**config.mk**
```make
export PLATFORM = ihp-sg13g2
export DESIGN_NAME = cache_refill_arbiter_flat
export DESIGN_NICKNAME = d
export VERILOG_FILES = /design/src/rtl/riscv_mem_pkg.sv /design/src/rtl/cache_refill_arbiter_if.sv /design/src/rtl/burst_beat_counter.sv /design/src/rtl/cache_refill_arbiter.sv /design/src/flat_wrapper.sv
export SDC_FILE = /design/constraint.sdc
export NUM_CORES = 1
export LEC_CHECK = 0
export ABC_CLOCK_PERIOD_IN_PS = 1800
export BUFFER_PORTS_ARGS = -buffer_cell sg13g2_buf_4
export CAP_MARGIN = 20
export CORE_MARGIN = 25
export CORE_UTILIZATION = 34
export CTS_CLUSTER_SIZE = 6
export DETAILED_ROUTE_END_ITERATION = 12
export PLACE_DENSITY_LB_ADDON = 0.1
export SYNTH_ARGS = -nofsm -noshare
export SYNTH_HDL_FRONTEND = slang
export SYNTH_HIERARCHICAL = 1
export SYNTH_SLANG_ARGS = --single-unit
```
**constraint.sdc**
```tcl
create_clock -name clk -period 1.8 [get_ports clk]
set_clock_uncertainty 0.05 [all_clocks]
set_input_delay 0.18 -clock clk [delete_from_list [all_inputs] [get_ports clk]]
set_output_delay 0.18 -clock clk [all_outputs]
set_load 0.005 [all_outputs]
```
**src/rtl/riscv_mem_pkg.sv**
```systemverilog
// Shared types and sizing for the memory-side refill arbiter.
// Covers the FSM state and burst owner encodings, plus line-size derivation.
package riscv_mem_pkg;

    typedef enum logic [1:0] {
        IDLE  = 2'd0,
        BURST = 2'd1,
        DONE  = 2'd2
    } state_t;

    typedef enum logic [1:0] {
        NONE  = 2'd0,
        OWN_I = 2'd1,
        OWN_D = 2'd2
    } owner_t;

    localparam int unsigned LINE_WORDS_DEF = 8;

    // Beat-index width for a power-of-two line size.
    function automatic int unsigned off_w(input int unsigned line_words);
        return $clog2(line_words);
    endfunction

    localparam int unsigned OFF_W_DEF = off_w(LINE_WORDS_DEF);

endpackage

```
**src/rtl/cache_refill_arbiter_if.sv**
```systemverilog
// Cache/memory bus bundle for the refill arbiter.
// The master modport is the arbiter side; the slave modport is the cache/memory side.
interface cache_refill_arbiter_if
    import riscv_mem_pkg::*;
#(
    parameter int unsigned ADDR_W     = 32,
    parameter int unsigned DATA_W     = 32,
    parameter int unsigned LINE_WORDS = LINE_WORDS_DEF
);
    localparam int unsigned OFF_W = off_w(LINE_WORDS);

    logic              IReq;
    logic [ADDR_W-1:0] IAddr;
    logic              DReq;
    logic              DWe;
    logic [ADDR_W-1:0] DAddr;
    logic [DATA_W-1:0] DWData;
    logic [DATA_W-1:0] MemRData;
    logic              MemValid;

    logic              MemReq;
    logic              MemWe;
    logic [ADDR_W-1:0] MemAddr;
    logic [DATA_W-1:0] MemWData;
    logic [OFF_W-1:0]  Beat;
    logic [DATA_W-1:0] RData;
    logic              IBeatValid;
    logic              DBeatValid;
    logic              IDone;
    logic              DDone;
    logic              IBusy;
    logic              DBusy;

    modport master (
        input  IReq, IAddr, DReq, DWe, DAddr, DWData, MemRData, MemValid,
        output MemReq, MemWe, MemAddr, MemWData, Beat, RData,
        output IBeatValid, DBeatValid, IDone, DDone, IBusy, DBusy
    );

    modport slave (
        output IReq, IAddr, DReq, DWe, DAddr, DWData, MemRData, MemValid,
        input  MemReq, MemWe, MemAddr, MemWData, Beat, RData,
        input  IBeatValid, DBeatValid, IDone, DDone, IBusy, DBusy
    );

endinterface

```
**src/rtl/burst_beat_counter.sv**
```systemverilog
// Beat index within a line burst; wraps naturally after the last beat.
module burst_beat_counter #(
    parameter int unsigned OFF_W = 3
) (
    input  logic             clk,
    input  logic             i_rst_n,
    input  logic             i_clr,
    input  logic             i_inc,
    output logic [OFF_W-1:0] o_beat,
    output logic             o_last
);

    logic [OFF_W-1:0] r_beat;

    always_ff @(posedge clk) begin
        if (!i_rst_n || i_clr) begin
            r_beat <= '0;
        end else if (i_inc) begin
            r_beat <= r_beat + OFF_W'(1);
        end
    end

    assign o_beat = r_beat;
    assign o_last = (r_beat == '1);

endmodule

```
**src/rtl/cache_refill_arbiter.sv**
```systemverilog
// Shares one main-memory burst port between I-cache refill and D-cache refill/writeback.
// One line burst at a time; D wins simultaneous requests and bursts are never preempted.
module cache_refill_arbiter
    import riscv_mem_pkg::*;
#(
    parameter int unsigned ADDR_W     = 32,
    parameter int unsigned DATA_W     = 32,
    parameter int unsigned LINE_WORDS = LINE_WORDS_DEF
) (
    input  logic                  clk,
    input  logic                  CpuRst_n,
    cache_refill_arbiter_if.master bus
);

    localparam int unsigned OFF_W = off_w(LINE_WORDS);

    state_t            r_state;
    owner_t            r_owner;
    logic              r_mem_req;
    logic              r_mem_we;
    logic              r_i_done;
    logic              r_d_done;

    logic              w_burst;
    logic              w_inc;
    logic              w_clr;
    logic              w_last;
    logic [OFF_W-1:0]  w_beat;
    logic [ADDR_W-1:0] w_base;
    logic [DATA_W-1:0] w_wdata;
    logic              w_unused_addr;

    assign w_burst = (r_state == BURST);
    assign w_inc   = w_burst & bus.MemValid;
    assign w_clr   = ~w_burst;

    burst_beat_counter #(
        .OFF_W (OFF_W)
    ) u_beat (
        .clk     (clk),
        .i_rst_n (CpuRst_n),
        .i_clr   (w_clr),
        .i_inc   (w_inc),
        .o_beat  (w_beat),
        .o_last  (w_last)
    );

    always_ff @(posedge clk) begin
        if (!CpuRst_n) begin
            r_state   <= IDLE;
            r_owner   <= NONE;
            r_mem_req <= 1'b0;
            r_mem_we  <= 1'b0;
            r_i_done  <= 1'b0;
            r_d_done  <= 1'b0;
        end else begin
            r_i_done <= 1'b0;
            r_d_done <= 1'b0;
            case (r_state)
                IDLE: begin
                    if (bus.DReq) begin
                        r_state   <= BURST;
                        r_owner   <= OWN_D;
                        r_mem_req <= 1'b1;
                        r_mem_we  <= bus.DWe;
                    end else if (bus.IReq) begin
                        r_state   <= BURST;
                        r_owner   <= OWN_I;
                        r_mem_req <= 1'b1;
                        r_mem_we  <= 1'b0;
                    end
                end
                // Req dropping mid-burst is ignored; only the final beat ends the burst.
                BURST: begin
                    if (w_inc && w_last) begin
                        r_state   <= DONE;
                        r_mem_req <= 1'b0;
                        r_mem_we  <= 1'b0;
                        r_i_done  <= (r_owner == OWN_I);
                        r_d_done  <= (r_owner == OWN_D);
                    end
                end
                DONE: begin
                    r_state <= IDLE;
                    r_owner <= NONE;
                end
                default: begin
                    r_state <= IDLE;
                    r_owner <= NONE;
                end
            endcase
        end
    end

    assign w_base        = (r_owner == OWN_D) ? bus.DAddr : bus.IAddr;
    assign w_unused_addr = ^w_base[OFF_W+1:0];
    assign w_wdata       = r_mem_we ? bus.DWData : '0;

    assign bus.MemReq     = r_mem_req;
    assign bus.MemWe      = r_mem_we;
    assign bus.MemAddr    = r_mem_req ? {w_base[ADDR_W-1:OFF_W+2], w_beat, 2'b00} : '0;
    assign bus.MemWData   = w_wdata;
    assign bus.Beat       = w_beat;
    assign bus.RData      = bus.MemRData;
    assign bus.IBeatValid = w_inc & (r_owner == OWN_I);
    assign bus.DBeatValid = w_inc & (r_owner == OWN_D);
    assign bus.IDone      = r_i_done;
    assign bus.DDone      = r_d_done;
    assign bus.IBusy      = bus.IReq & ~r_i_done;
    assign bus.DBusy      = bus.DReq & ~r_d_done;

endmodule

```
**src/flat_wrapper.sv**
```systemverilog
// flat-port wrapper written by rule: the top's interface ports become plain ports
module cache_refill_arbiter_flat import riscv_mem_pkg::*;
#(
    parameter int unsigned ADDR_W     = 32,
    parameter int unsigned DATA_W     = 32,
    parameter int unsigned LINE_WORDS = LINE_WORDS_DEF
)
  (clk, CpuRst_n, bus_IReq, bus_IAddr, bus_DReq, bus_DWe, bus_DAddr, bus_DWData, bus_MemRData, bus_MemValid, bus_MemReq, bus_MemWe, bus_MemAddr, bus_MemWData, bus_Beat, bus_RData, bus_IBeatValid, bus_DBeatValid, bus_IDone, bus_DDone, bus_IBusy, bus_DBusy);
  cache_refill_arbiter_if #(.ADDR_W(ADDR_W), .DATA_W(DATA_W), .LINE_WORDS(LINE_WORDS)) bus_i ();
  input  logic clk;
  input  logic CpuRst_n;
  input wire logic [$bits(bus_i.IReq)-1:0] bus_IReq;
  input wire logic [$bits(bus_i.IAddr)-1:0] bus_IAddr;
  input wire logic [$bits(bus_i.DReq)-1:0] bus_DReq;
  input wire logic [$bits(bus_i.DWe)-1:0] bus_DWe;
  input wire logic [$bits(bus_i.DAddr)-1:0] bus_DAddr;
  input wire logic [$bits(bus_i.DWData)-1:0] bus_DWData;
  input wire logic [$bits(bus_i.MemRData)-1:0] bus_MemRData;
  input wire logic [$bits(bus_i.MemValid)-1:0] bus_MemValid;
  output wire logic [$bits(bus_i.MemReq)-1:0] bus_MemReq;
  output wire logic [$bits(bus_i.MemWe)-1:0] bus_MemWe;
  output wire logic [$bits(bus_i.MemAddr)-1:0] bus_MemAddr;
  output wire logic [$bits(bus_i.MemWData)-1:0] bus_MemWData;
  output wire logic [$bits(bus_i.Beat)-1:0] bus_Beat;
  output wire logic [$bits(bus_i.RData)-1:0] bus_RData;
  output wire logic [$bits(bus_i.IBeatValid)-1:0] bus_IBeatValid;
  output wire logic [$bits(bus_i.DBeatValid)-1:0] bus_DBeatValid;
  output wire logic [$bits(bus_i.IDone)-1:0] bus_IDone;
  output wire logic [$bits(bus_i.DDone)-1:0] bus_DDone;
  output wire logic [$bits(bus_i.IBusy)-1:0] bus_IBusy;
  output wire logic [$bits(bus_i.DBusy)-1:0] bus_DBusy;
  assign bus_i.IReq = bus_IReq;
  assign bus_i.IAddr = bus_IAddr;
  assign bus_i.DReq = bus_DReq;
  assign bus_i.DWe = bus_DWe;
  assign bus_i.DAddr = bus_DAddr;
  assign bus_i.DWData = bus_DWData;
  assign bus_i.MemRData = bus_MemRData;
  assign bus_i.MemValid = bus_MemValid;
  assign bus_MemReq = bus_i.MemReq;
  assign bus_MemWe = bus_i.MemWe;
  assign bus_MemAddr = bus_i.MemAddr;
  assign bus_MemWData = bus_i.MemWData;
  assign bus_Beat = bus_i.Beat;
  assign bus_RData = bus_i.RData;
  assign bus_IBeatValid = bus_i.IBeatValid;
  assign bus_DBeatValid = bus_i.DBeatValid;
  assign bus_IDone = bus_i.IDone;
  assign bus_DDone = bus_i.DDone;
  assign bus_IBusy = bus_i.IBusy;
  assign bus_DBusy = bus_i.DBusy;
  cache_refill_arbiter #(.ADDR_W(ADDR_W), .DATA_W(DATA_W), .LINE_WORDS(LINE_WORDS)) u_core (.clk(clk), .CpuRst_n(CpuRst_n), .bus(bus_i));
endmodule
```
==> impl_metrics.ini, run 1 <==
[cells_and_area]
flow.area_growth_from_synthesis_pct = 92.06
nets = 473
antenna_cells = 0
final_layout_size_suffix_gt1_share_pct = 49.70
fin_util_pct = 69.49

[logic_synthesis]
yosys-top-cells-area = sg13g2_and2_1 24%, sg13g2_dfrbpq_1 22%, sg13g2_mux2_1 20%
synthesis.yosys.warnings = 5
ys_seq_elements = 11
yosys.area.top_type = sg13g2_and2_1
post_synth_inst_count = 192
average_cell_area_after_synthesis_um2 = 12.49
synth_seq_area_share_pct = 22.47
netlist_area_um2 = 2399
yosysTopAreaCellShare_pct = 24.21
synth.lib_cells_used.distinct = 27

[critical_path]
worst_setup_path_endpoint = bus_MemAddr[11]
crit_path_start_kind = flip-flop
crit-reg2reg-capture = u_core/u_beat/o_beat[2]$_SDFFE_PP0P_
regToRegSetupSlack_ps = 600
required_ps = 1570
crit_fanout = 7
critical_path_class = flip-flop to output pin
worst_ep_arrival_time_ps = 1070
rr_worst_depth = 6
critPathLaunch = u_core/r_owner[0]$_SDFFE_PN0P_
r2r-start = u_core/r_state[0]$_SDFFE_PN0P_
cp-end-kind = output pin

[worst_hold_path]
worst_hold_path.num_cells = 3
min_path_type = primary input to flip-flop

[drt]
detailedRoute.firstPassIterationCount = 4
routed-via-count = 1564
drt_iter0_markers = 93
drt-total-wl_um = 10360
detail_route.drc_violations = 0
routed_wl_metal4_um = 97
wl_metal3_um = 4613
routed_wire_length_per_instance_um = 30.65
vias_per_cell = 4.627
drt.antenna.violating_nets = 0
metal2Wirelength_um = 5650

[timing]
finalSetupViolCount = 0
number_of_max_fanout_violations_in_the_final_report = 0
finalWorstPathRequiredPeriod_ps = 1297
slew_violations = 0
worst_slew_pin_slew_ps = 184.6
min_period_over_period_pct = 72.05
worst_slew_margin_rel_pct = 92.64
setup_total_negative_slack_ps = 0
rsz0062_at_grt = no
final-hold-violation-count = 0
fmax_mhz = 771.0
postLayoutSetupSlackWorst_ps = 503.0

[clock_network]
clock_tree.buffer_depth = 2
clock_sinks = 11
cts_htree_levels = 1
clock_pin_slew_on_the_worst_setup_and_hold_paths_ps = 40
cts-buffers-inserted = 3
holdBufCountCts = 0
clock_latency_ps = 170
post_cts.resized_instances = 0
postCtsSetupBuffers = 0
cts_tree = built
cts-root-buf = sg13g2_buf_4

[pwr]
worst_ir_drop_on_vdd_v = 0.002197
leakage_nw = 176.3
power_density_nw_per_um2 = 168.0

[floorplan]
die-width_um = 134.0
std_cell_rows = 21
chipHeight_um = 134.0
core_area_um2 = 6630
initial_core_util_pct = 36.18
nWellTaps = 0
boundaryPins = 241
die_area_um2 = 17950

[placement]
dp_slack_ps = 638.4
io_buffer_count = 164
gpl.final_weighted_congestion = 0.6459
hpwlAfterDp_um = 9751

[global_route]
grt_use_total_pct = 7.494
grt_start_max_net_pins = 9
overflow = 0
grt_antenna_before_repair = 0
first_global_vias = 1637
grt_first_pass_wirelength_um = 14070

[job]
maximum_capacitance_violations = 0

[run_status]
status = finished, final reports clean
## state kept, by name, summed over array words and instances, names as in the netlist
name,count
u_core/bus.IDone,1
u_core/r_owner,2
u_core/bus.MemWe,1
u_core/bus.MemReq,1
u_core/bus.DDone,1
u_core/u_beat/o_beat,3
u_core/r_state,2
## critical path, stage by stage, from the launching register on
cell and delay [ps]:
sg13g2_dfrbpq_1 190, sg13g2_nand2b_2 170, sg13g2_buf_1 190, sg13g2_mux2_1 170, sg13g2_and2_1 90, sg13g2_buf_4 90
## kinds of logic (layout without fill, tap and decap cells)
logic type | Yosys count | in the layout | share of synthesized area, %
DFF | 11 | 11 | 22.47
and+or+nand+nor | 93 | 93 | 34.80
xor gates and xnor gates | 3 | 3 | 1.815
other | 3 | 13 | 0.9077
muxes | 27 | 27 | 20.42
AOI/OAI and AO/OA | 5 | 5 | 2.343
buffers and inverters | 50 | 186 | 17.25
## layout by cell type, fill, tap and decap left out, drive strengths merged
| cell type | n |
|---|---|
| a21o | 1 |
| a21oi | 1 |
| a221oi | 1 |
| a22oi | 1 |
| and2 | 64 |
| and3 | 1 |
| and4 | 1 |
| buf | 179 |
| dfrbpq | 11 |
| inv | 7 |
| mux2 | 27 |
| nand2 | 3 |
| nand2b | 4 |
| nand3 | 3 |
| nor2 | 10 |
| nor2b | 5 |
| nor3 | 1 |
| o21ai | 1 |
| or2 | 1 |
| tiehi | 11 |
| tielo | 2 |
| xnor2 | 1 |
| xor2 | 2 |
## metrics by stage
step | cell area, um^2 | total power (W) | hold WS, ps | cells
2_1_floorplan | 2471 | 0.0004832 | 213.1 | 202
3_3_place_gp | 4558 | 0.0006623 | 248.3 | 334
3_5_place_dp | 4558 | 0.0006667 | 259.1 | 334
4_1_cts | 4607 | 0.0007798 | 122.2 | 338
5_1_grt | 4607 | 0.0008101 | 126.6 | 338
6_report | 4607 | 0.0007740 | 123.4 | 338
## cells in the mapped netlist, drive strengths merged
cell type  count
a21o           1
a21oi          1
a221oi         1
a22oi          1
and2          64
and3           1
and4           1
buf           44
dfrbpq        11
inv            6
mux2          27
nand2          3
nand2b         4
nand3          3
nor2          10
nor2b          5
nor3           1
o21ai          1
or2            1
tiehi          2
tielo          1
xnor2          1
xor2           2
## where the power goes
part / switching [W] / internal, W
registers: 0.00000620 / 0.000339
logic: 0.0000954 / 0.000220
clock network: 0.0000505 / 0.0000629
total: 0.000152 / 0.000622
## routing by layer
metal	share of wire, %	track usage [%]
Metal5	0	0
Metal4	0.94	0.3882
Metal3	45	11.96
Metal2	55	18.40
## worst min path at each step
stage                              startpoint                             end  slack (ps)
2_1_floorplan                        CpuRst_n  u_core/bus.MemReq$_SDFFE_PN0P_         210
3_3_place_gp   u_core/r_owner[0]$_SDFFE_PN0P_     u_core/bus.IDone$_SDFF_PN0_         250
3_5_place_dp   u_core/r_owner[0]$_SDFFE_PN0P_  u_core/r_owner[0]$_SDFFE_PN0P_         260
4_1_cts                              CpuRst_n  u_core/bus.MemReq$_SDFFE_PN0P_         120
5_1_grt                              CpuRst_n  u_core/bus.MemReq$_SDFFE_PN0P_         130
6_report                             CpuRst_n  u_core/bus.MemReq$_SDFFE_PN0P_         120
## layout make-up
class	instances	area, um^2
Clock inverter	1	5.443
Clock buffer	3	43.55
Fill cell	345	2023
Tie cell	13	94.35
Multi-Input combinational cell	128	1424
Inverter	6	32.66
Timing Repair Buffer	176	2468
Sequential cell	11	538.9
Power figures use the tool's default switching activity.
==> run 2: changes to the inputs <==
--- a/config.mk
+++ b/config.mk
@@ -5,11 +5,12 @@
 export SDC_FILE = /design/constraint.sdc
 export NUM_CORES = 1
 export LEC_CHECK = 0
-export ABC_CLOCK_PERIOD_IN_PS = 1800
+export ABC_AREA = 1
+export ABC_CLOCK_PERIOD_IN_PS = 1200
 export BUFFER_PORTS_ARGS = -buffer_cell sg13g2_buf_4
 export CAP_MARGIN = 20
 export CORE_MARGIN = 25
-export CORE_UTILIZATION = 34
+export CORE_UTILIZATION = 32
 export CTS_CLUSTER_SIZE = 6
 export DETAILED_ROUTE_END_ITERATION = 12
 export PLACE_DENSITY_LB_ADDON = 0.1
==> constraint.sdc (replaced) <==
create_clock -name clk -period 1.2 [get_ports clk]
set_clock_uncertainty 0.05 [all_clocks]
set_input_delay 0.12 -clock clk [delete_from_list [all_inputs] [get_ports clk]]
set_output_delay 0.12 -clock clk [all_outputs]
set_load 0.005 [all_outputs]
==> impl_metrics.ini, run 2 <==
[cells_and_area]
antenna_cells = 0
mostFrequentLayoutCells = 170 x sg13g2_buf_4, 71 x sg13g2_inv_1, 43 x sg13g2_nand2_1
finish.instance_area_um2 = 4823
fin_util_pct = 66.38
final_layout_size_suffix_gt1_share_pct = 45.00
flow.area_growth_from_synthesis_pct = 94.30
nets = 555
largest_register_ff_count = 3
fill_cells = 407
finalNonFillerCells = 420
leading_cell_type_in_the_layout_fill_and_taps_excluded = sg13g2_buf_4

[timing]
number_of_max_fanout_violations_in_the_final_report = 0
worst_slew_pin_slew_ps = 152.4
min_period_over_period_pct = 94.58
fmax_mhz = 881.1
worst_slew_margin_rel_pct = 93.92
slew_violations = 0
final-hold-violation-count = 0
setup_total_negative_slack_ps = 0
finalSetupViolCount = 0
finalWorstPathRequiredPeriod_ps = 1135

[drt]
vias_per_cell = 4.479
drt_iter0_markers = 141
metal2Wirelength_um = 6167
wl_metal3_um = 4304
routed_wl_metal4_um = 105
routed_wire_length_per_instance_um = 25.18
routed-via-count = 1881
drt.antenna.violating_nets = 0
drt-total-wl_um = 10580
detailedRoute.firstPassIterationCount = 4
detail_route.drc_violations = 0

[logic_synthesis]
synthesis.yosys.warnings = 5
area_fraction_in_compound_gates_after_synthesis_pct = 21.64
yosys.area.top_type = sg13g2_dfrbpq_1
synth_comb_area_leader = buffers and inverters
post_synth_inst_count = 265
synth_flop_cell = sg13g2_dfrbpq_1
ys_top_cells_by_count = 71 x sg13g2_inv_1, 44 x sg13g2_nand2_1, 41 x sg13g2_buf_1
yosys.area_share.simple_pct = 23.90
synth_xor_area_share_pct = 0
synth.lib_cells_used.distinct = 24
netlist_area_um2 = 2482
synth_seq_area_share_pct = 21.71
multiplexer_fraction_of_the_synthesized_cell_area_pct = 0
average_cell_area_after_synthesis_um2 = 9.366
yosys-top-cells-area = sg13g2_dfrbpq_1 22%, sg13g2_inv_1 16%, sg13g2_nand2_1 13%
ys_seq_elements = 11
synth_most_common_cell = sg13g2_inv_1
yosysTopAreaCellShare_pct = 21.71

[critical_path]
cp-end-kind = output pin
r2r-start = u_core/r_state[0]$_SDFFE_PN0P_
timing.critical_path.slowest_stage_cell = sg13g2_dfrbpq_1
cp_top_family = buffers and inverters
worst_setup_path_endpoint = bus_MemAddr[28]
cp_num_buf_inv = 4
rr_worst_depth = 8
critical_path_class = flip-flop to output pin
critPathLaunch = u_core/r_owner[0]$_SDFFE_PN0P_
worst_ep_arrival_time_ps = 970
worstPathCellList = inv_2 > nand2_2 > buf_1 > buf_1 > o21ai_1 > a21oi_1 > buf_4
worst-path-stages = 7
crit_path_start_kind = flip-flop
regToRegSetupSlack_ps = 240
crit-reg2reg-capture = u_core/bus.MemReq$_SDFFE_PN0P_
crit_fanout = 4
required_ps = 1030
largest_stage_delay_on_the_critical_path_ps = 190
critical-path-top-cell-by-count = sg13g2_buf_1

[run_status]
status = finished, final reports clean

[clock_network]
clock_latency_ps = 170
holdBufCountCts = 0
cts_tree = built
cts_htree_levels = 1
clock_pin_slew_on_the_worst_setup_and_hold_paths_ps = 40
cts-buffers-inserted = 3
clock_sinks = 11
clock_tree.buffer_depth = 2
cts-root-buf = sg13g2_buf_4

[global_route]
grt_start_max_net_pins = 9
grt_use_total_pct = 7.123
grt_first_pass_wirelength_um = 14930
first_global_vias = 1855
overflow = 0
grt_antenna_before_repair = 0

[floorplan]
chipHeight_um = 138.1
boundaryPins = 241
nWellTaps = 0
core_area_um2 = 7265
initial_core_util_pct = 34.17
std_cell_rows = 22
die_area_um2 = 19060
die-width_um = 138.1

[placement]
placedCellCount = 412
dpl_cell_area_um2 = 4721
gpl.final_weighted_congestion = 0.5944
hpwlAfterDp_um = 9729
io_buffer_count = 164

[pwr]
fin_total_pwr_w = 0.001355
leakage_nw = 198.4
power_density_nw_per_um2 = 281.0
worst_ir_drop_on_vdd_v = 0.003494

[worst_hold_path]
min_path_type = primary input to flip-flop

[job]
maximum_capacitance_violations = 0
run 2: changes by cell type after synthesis, moves of 26 or more:
cell and change:
sg13g2_mux2_1 -27, sg13g2_inv_1 +65, sg13g2_o21ai_1 +26, sg13g2_nand2_1 +41
sg13g2_a21oi_1 +30, sg13g2_and2_1 -64
run 2: repair_timing:
| action | in CTS | in global routing |
|---|---|---|
| resized for setup | 1 | 7 |
| cloned | 0 | 0 |
| pin swaps | 0 | 2 |
| setup endpoints to repair | 20 | 21 |
| setup buffers | 0 | 4 |
run 2: worst min path at each step:
stage                                from                       endpoint  slack, ps  cells after the start
final                             bus_DWe  u_core/bus.MemWe$_SDFFE_PN0P_         90                      3
after global routing              bus_DWe  u_core/bus.MemWe$_SDFFE_PN0P_        100                      3
after detailed placement  bus_MemRData[0]                   bus_RData[0]        190                      0
after global placement    bus_MemRData[0]                   bus_RData[0]        190                      0
after floorplan                  bus_DReq  u_core/bus.MemWe$_SDFFE_PN0P_        190                      2
after CTS                         bus_DWe  u_core/bus.MemWe$_SDFFE_PN0P_         90                      3
run 2: power by group:
| part | switching, W | internal, W | total, W |
|---|---|---|---|
| clock network | 0.0000772 | 0.0000943 | 0.000172 |
| logic | 0.000265 | 0.000379 | 0.000645 |
| registers | 0.0000171 | 0.000521 | 0.000538 |
| total | 0.000360 | 0.000995 | 0.00136 |
run 2: tightest hold or removal path, delay by kind of cell:
family / cells / cell delay (ps)
simple gates: 1 / 40
buf+inv: 1 / 60
compound gates: 1 / 60
run 2: area by class of cell:
type                       count  area, um^2  area share, %
timing repair buffer         188        2598          53.88
inverter                      73       406.4          8.427
multi-input combinational    131        1134          23.51
sequential                    11       540.7          11.21
tie                           13       94.35          1.956
clock inverter                 1       5.443         0.1129
clock buffer                   3       43.55         0.9029
run 2: cell families (layout without fill, tap and decap cells):
group / Yosys count / in the layout
flip-flops: 11 / 11
other: 3 / 13
AO/OA/AOI/OAI: 59 / 59
AND/OR/NAND/NOR: 72 / 72
buffers and inverters: 120 / 265
run 2: layer usage:
metal / track usage, % / vias to the layer above / part of all wire [%]
Metal1: - / 1054 / -
Metal2: 18.47 / 809 / 58
Metal3: 10.80 / 18 / 41
Metal4: 0.09363 / 0 / 0.99
Metal5: 0 / - / 0
run 2: per-stage QoR:
| step | setup slack [ps] | hold WS [ps] |
|---|---|---|
| final | 65.00 | 93.00 |
| after global routing | -25.28 | 95.68 |
| after CTS | 11.58 | 89.30 |
| after detailed placement | 127.8 | 190.0 |
| after global placement | 165.8 | 190.0 |
| after floorplan | 379.1 | 187.8 |
==> run 3: changes to the inputs <==
--- a/config.mk
+++ b/config.mk
@@ -6,14 +6,15 @@
 export NUM_CORES = 1
 export LEC_CHECK = 0
 export ABC_AREA = 1
-export ABC_CLOCK_PERIOD_IN_PS = 1200
+export ABC_CLOCK_PERIOD_IN_PS = 1000
 export BUFFER_PORTS_ARGS = -buffer_cell sg13g2_buf_4
 export CAP_MARGIN = 20
 export CORE_MARGIN = 25
-export CORE_UTILIZATION = 32
+export CORE_UTILIZATION = 29
 export CTS_CLUSTER_SIZE = 6
 export DETAILED_ROUTE_END_ITERATION = 12
 export PLACE_DENSITY_LB_ADDON = 0.1
+export SETUP_SLACK_MARGIN = 0.15
 export SYNTH_ARGS = -nofsm -noshare
 export SYNTH_HDL_FRONTEND = slang
 export SYNTH_HIERARCHICAL = 1
==> constraint.sdc (replaced) <==
create_clock -name clk -period 1 [get_ports clk]
set_clock_uncertainty 0.05 [all_clocks]
set_input_delay 0.1 -clock clk [delete_from_list [all_inputs] [get_ports clk]]
set_output_delay 0.1 -clock clk [all_outputs]
set_load 0.005 [all_outputs]
==> impl_metrics.ini, run 3 (same netlist as run 2, synthesis figures left out) <==
[timing]
slew_violations = 0
min_period_over_period_pct = 109.5
setup_total_negative_slack_ps = -1686
final-hold-violation-count = 0
rsz0062_at_grt = yes
number_of_max_fanout_violations_in_the_final_report = 0
worst_slew_pin_slew_ps = 161.5
fmax_mhz = 913.0
finalWorstPathRequiredPeriod_ps = 1095
postLayoutSetupSlackWorst_ps = -95.26
finalSetupViolCount = 26
worst_slew_margin_rel_pct = 93.56

[pwr]
power.sequential.fraction_pct = 35.0
combinational_cell_fraction_of_total_power_pct = 53.5
cell_internal_pwr_w = 0.001363
power_density_nw_per_um2 = 343.1
clock_power_share_pct = 11.5
leakage_nw = 241.0
switching_share_pct = 26.12
worst_ir_drop_on_vdd_v = 0.005521
power_switching_w = 0.0004818

[global_route]
grt_first_pass_wirelength_um = 14560
grt_start_max_net_pins = 9
overflow = 0
grt_antenna_before_repair = 0
first_global_vias = 1895
grt_use_total_pct = 6.703

[cells_and_area]
final_layout_size_suffix_gt1_share_pct = 51.83
fill_cells = 476
antenna_cells = 0
leading_cell_type_in_the_layout_fill_and_taps_excluded = sg13g2_buf_4
mostFrequentLayoutCells = 162 x sg13g2_buf_4, 67 x sg13g2_inv_1, 38 x sg13g2_nand2_1
largest_register_ff_count = 3
nets = 573
fin_util_pct = 64.64
flow.area_growth_from_synthesis_pct = 116.6

[critical_path]
cp-end-kind = output pin
crit_path_start_kind = flip-flop
crit-reg2reg-capture = u_core/u_beat/o_beat[2]$_SDFFE_PP0P_
critical_path_class = flip-flop to output pin
regToRegSetupSlack_ps = 60
critPathLaunch = u_core/r_owner[0]$_SDFFE_PN0P_
required_ps = 850
worstPathCellList = inv_4 > nand2_2 > buf_8 > buf_2 > o21ai_1 > a21oi_1 > buf_4
crit_fanout = 6
r2r-start = u_core/r_state[0]$_SDFFE_PN0P_
worst_ep_arrival_time_ps = 950
largest_stage_delay_on_the_critical_path_ps = 200
rr_worst_depth = 10
timing.critical_path.slowest_stage_cell = sg13g2_dfrbpq_2

[drt]
detailedRoute.firstPassIterationCount = 4
drt-total-wl_um = 10780
drt_iter0_markers = 101
routed_wire_length_per_instance_um = 24.62
drt.antenna.violating_nets = 0
vias_per_cell = 4.457
routed_wl_metal4_um = 47
metal2Wirelength_um = 6670
routed-via-count = 1952
wl_metal3_um = 4064
detail_route.drc_violations = 0

[floorplan]
boundaryPins = 241
core_area_um2 = 8317
die_area_um2 = 20310
std_cell_rows = 24
chipHeight_um = 142.5
initial_core_util_pct = 29.84
die-width_um = 142.5
nWellTaps = 0

[clock_network]
clock_pin_slew_on_the_worst_setup_and_hold_paths_ps = 40
cts_tree = built
cts-buffers-inserted = 3
holdBufCountCts = 0
cts-root-buf = sg13g2_buf_4
clock_tree.buffer_depth = 2
clock_latency_ps = 170
clock_sinks = 11
cts_htree_levels = 1

[worst_hold_path]
min_from = bus_DWe
hold-path-endpoint = u_core/bus.MemWe$_SDFFE_PN0P_
worst_hold_path.num_cells = 3
min_path_type = primary input to flip-flop

[run_status]
status = finished, violations left
failed_checks = negative setup slack

[placement]
io_buffer_count = 164
gpl.final_weighted_congestion = 0.6179
hpwlAfterDp_um = 9545

[job]
maximum_capacitance_violations = 0
-- run 3: what timing repair did --
item | 4_1_cts | 5_1_grt
endpoints found under the setup margin | 68 | 72
setup buffers | 10 | 7
pin swaps | 7 | 7
gates resized for setup | 46 | 15
gates cloned | 0 | 0
-- run 3: cell type report --
type,instances,area (um^2),area share (%)
clock buffer,3,43.55,0.8100
clock inverter,1,5.443,0.1012
inverter,73,417.3,7.762
multi-input combinational,131,1187,22.07
sequential,11,546.1,10.16
tie,13,94.35,1.755
timing repair buffer,206,3083,57.34
-- run 3: worst max-delay path: cells and delay by family, from the launching register on --
kind            cells  cell delay (ps)
simple gates        1              100
flops               1              200
compound gates      2              150
buf+inv             4              320
-- run 3: routing by layer --
metal / part of all wire [%] / GRT usage [%] / up-vias
Metal5: 0 / 0 / -
Metal2: 62 / 18.58 / 842
Metal1: - / - / 1094
Metal4: 0.44 / 0.04662 / 0
Metal3: 38 / 9.339 / 16
-- run 3: power by group through the flow --
stage               registers (W)  logic (W)  clock network (W)
global route             0.000647    0.00107           0.000237
detailed placement       0.000648   0.000792                  0
floorplan                0.000643   0.000303                  0
CTS                      0.000645   0.000951           0.000218
global placement         0.000648   0.000783                  0
finish                   0.000646   0.000987           0.000212
-- run 3: how the worst max path moves through the flow --
| stage | end | slack (ps) | depth (start not counted) |
|---|---|---|---|
| after floorplan | u_core/bus.MemReq$_SDFFE_PN0P_ | 180 | 9 |
| after global placement | bus_MemAddr[15] | 60 | 7 |
| after detailed placement | bus_MemAddr[8] | 40 | 7 |
| after CTS | bus_MemAddr[16] | -90 | 7 |
| after global routing | bus_MemAddr[5] | -170 | 7 |
| final | bus_MemAddr[5] | -100 | 7 |
-- run 3: per-stage QoR --
stage	hold slack [ps]	cells	instance area, um^2	setup slack, ps	total power [W]
final	64.32	438	5376	-95.26	0.001845
after detailed placement	150.0	417	4792	41.08	0.001440
after floorplan	167.8	275	2555	179.1	0.0009453
after CTS	61.26	431	5238	-92.99	0.001814
after global routing	70.70	438	5376	-165.2	0.001950
after global placement	150.0	417	4792	55.66	0.001431
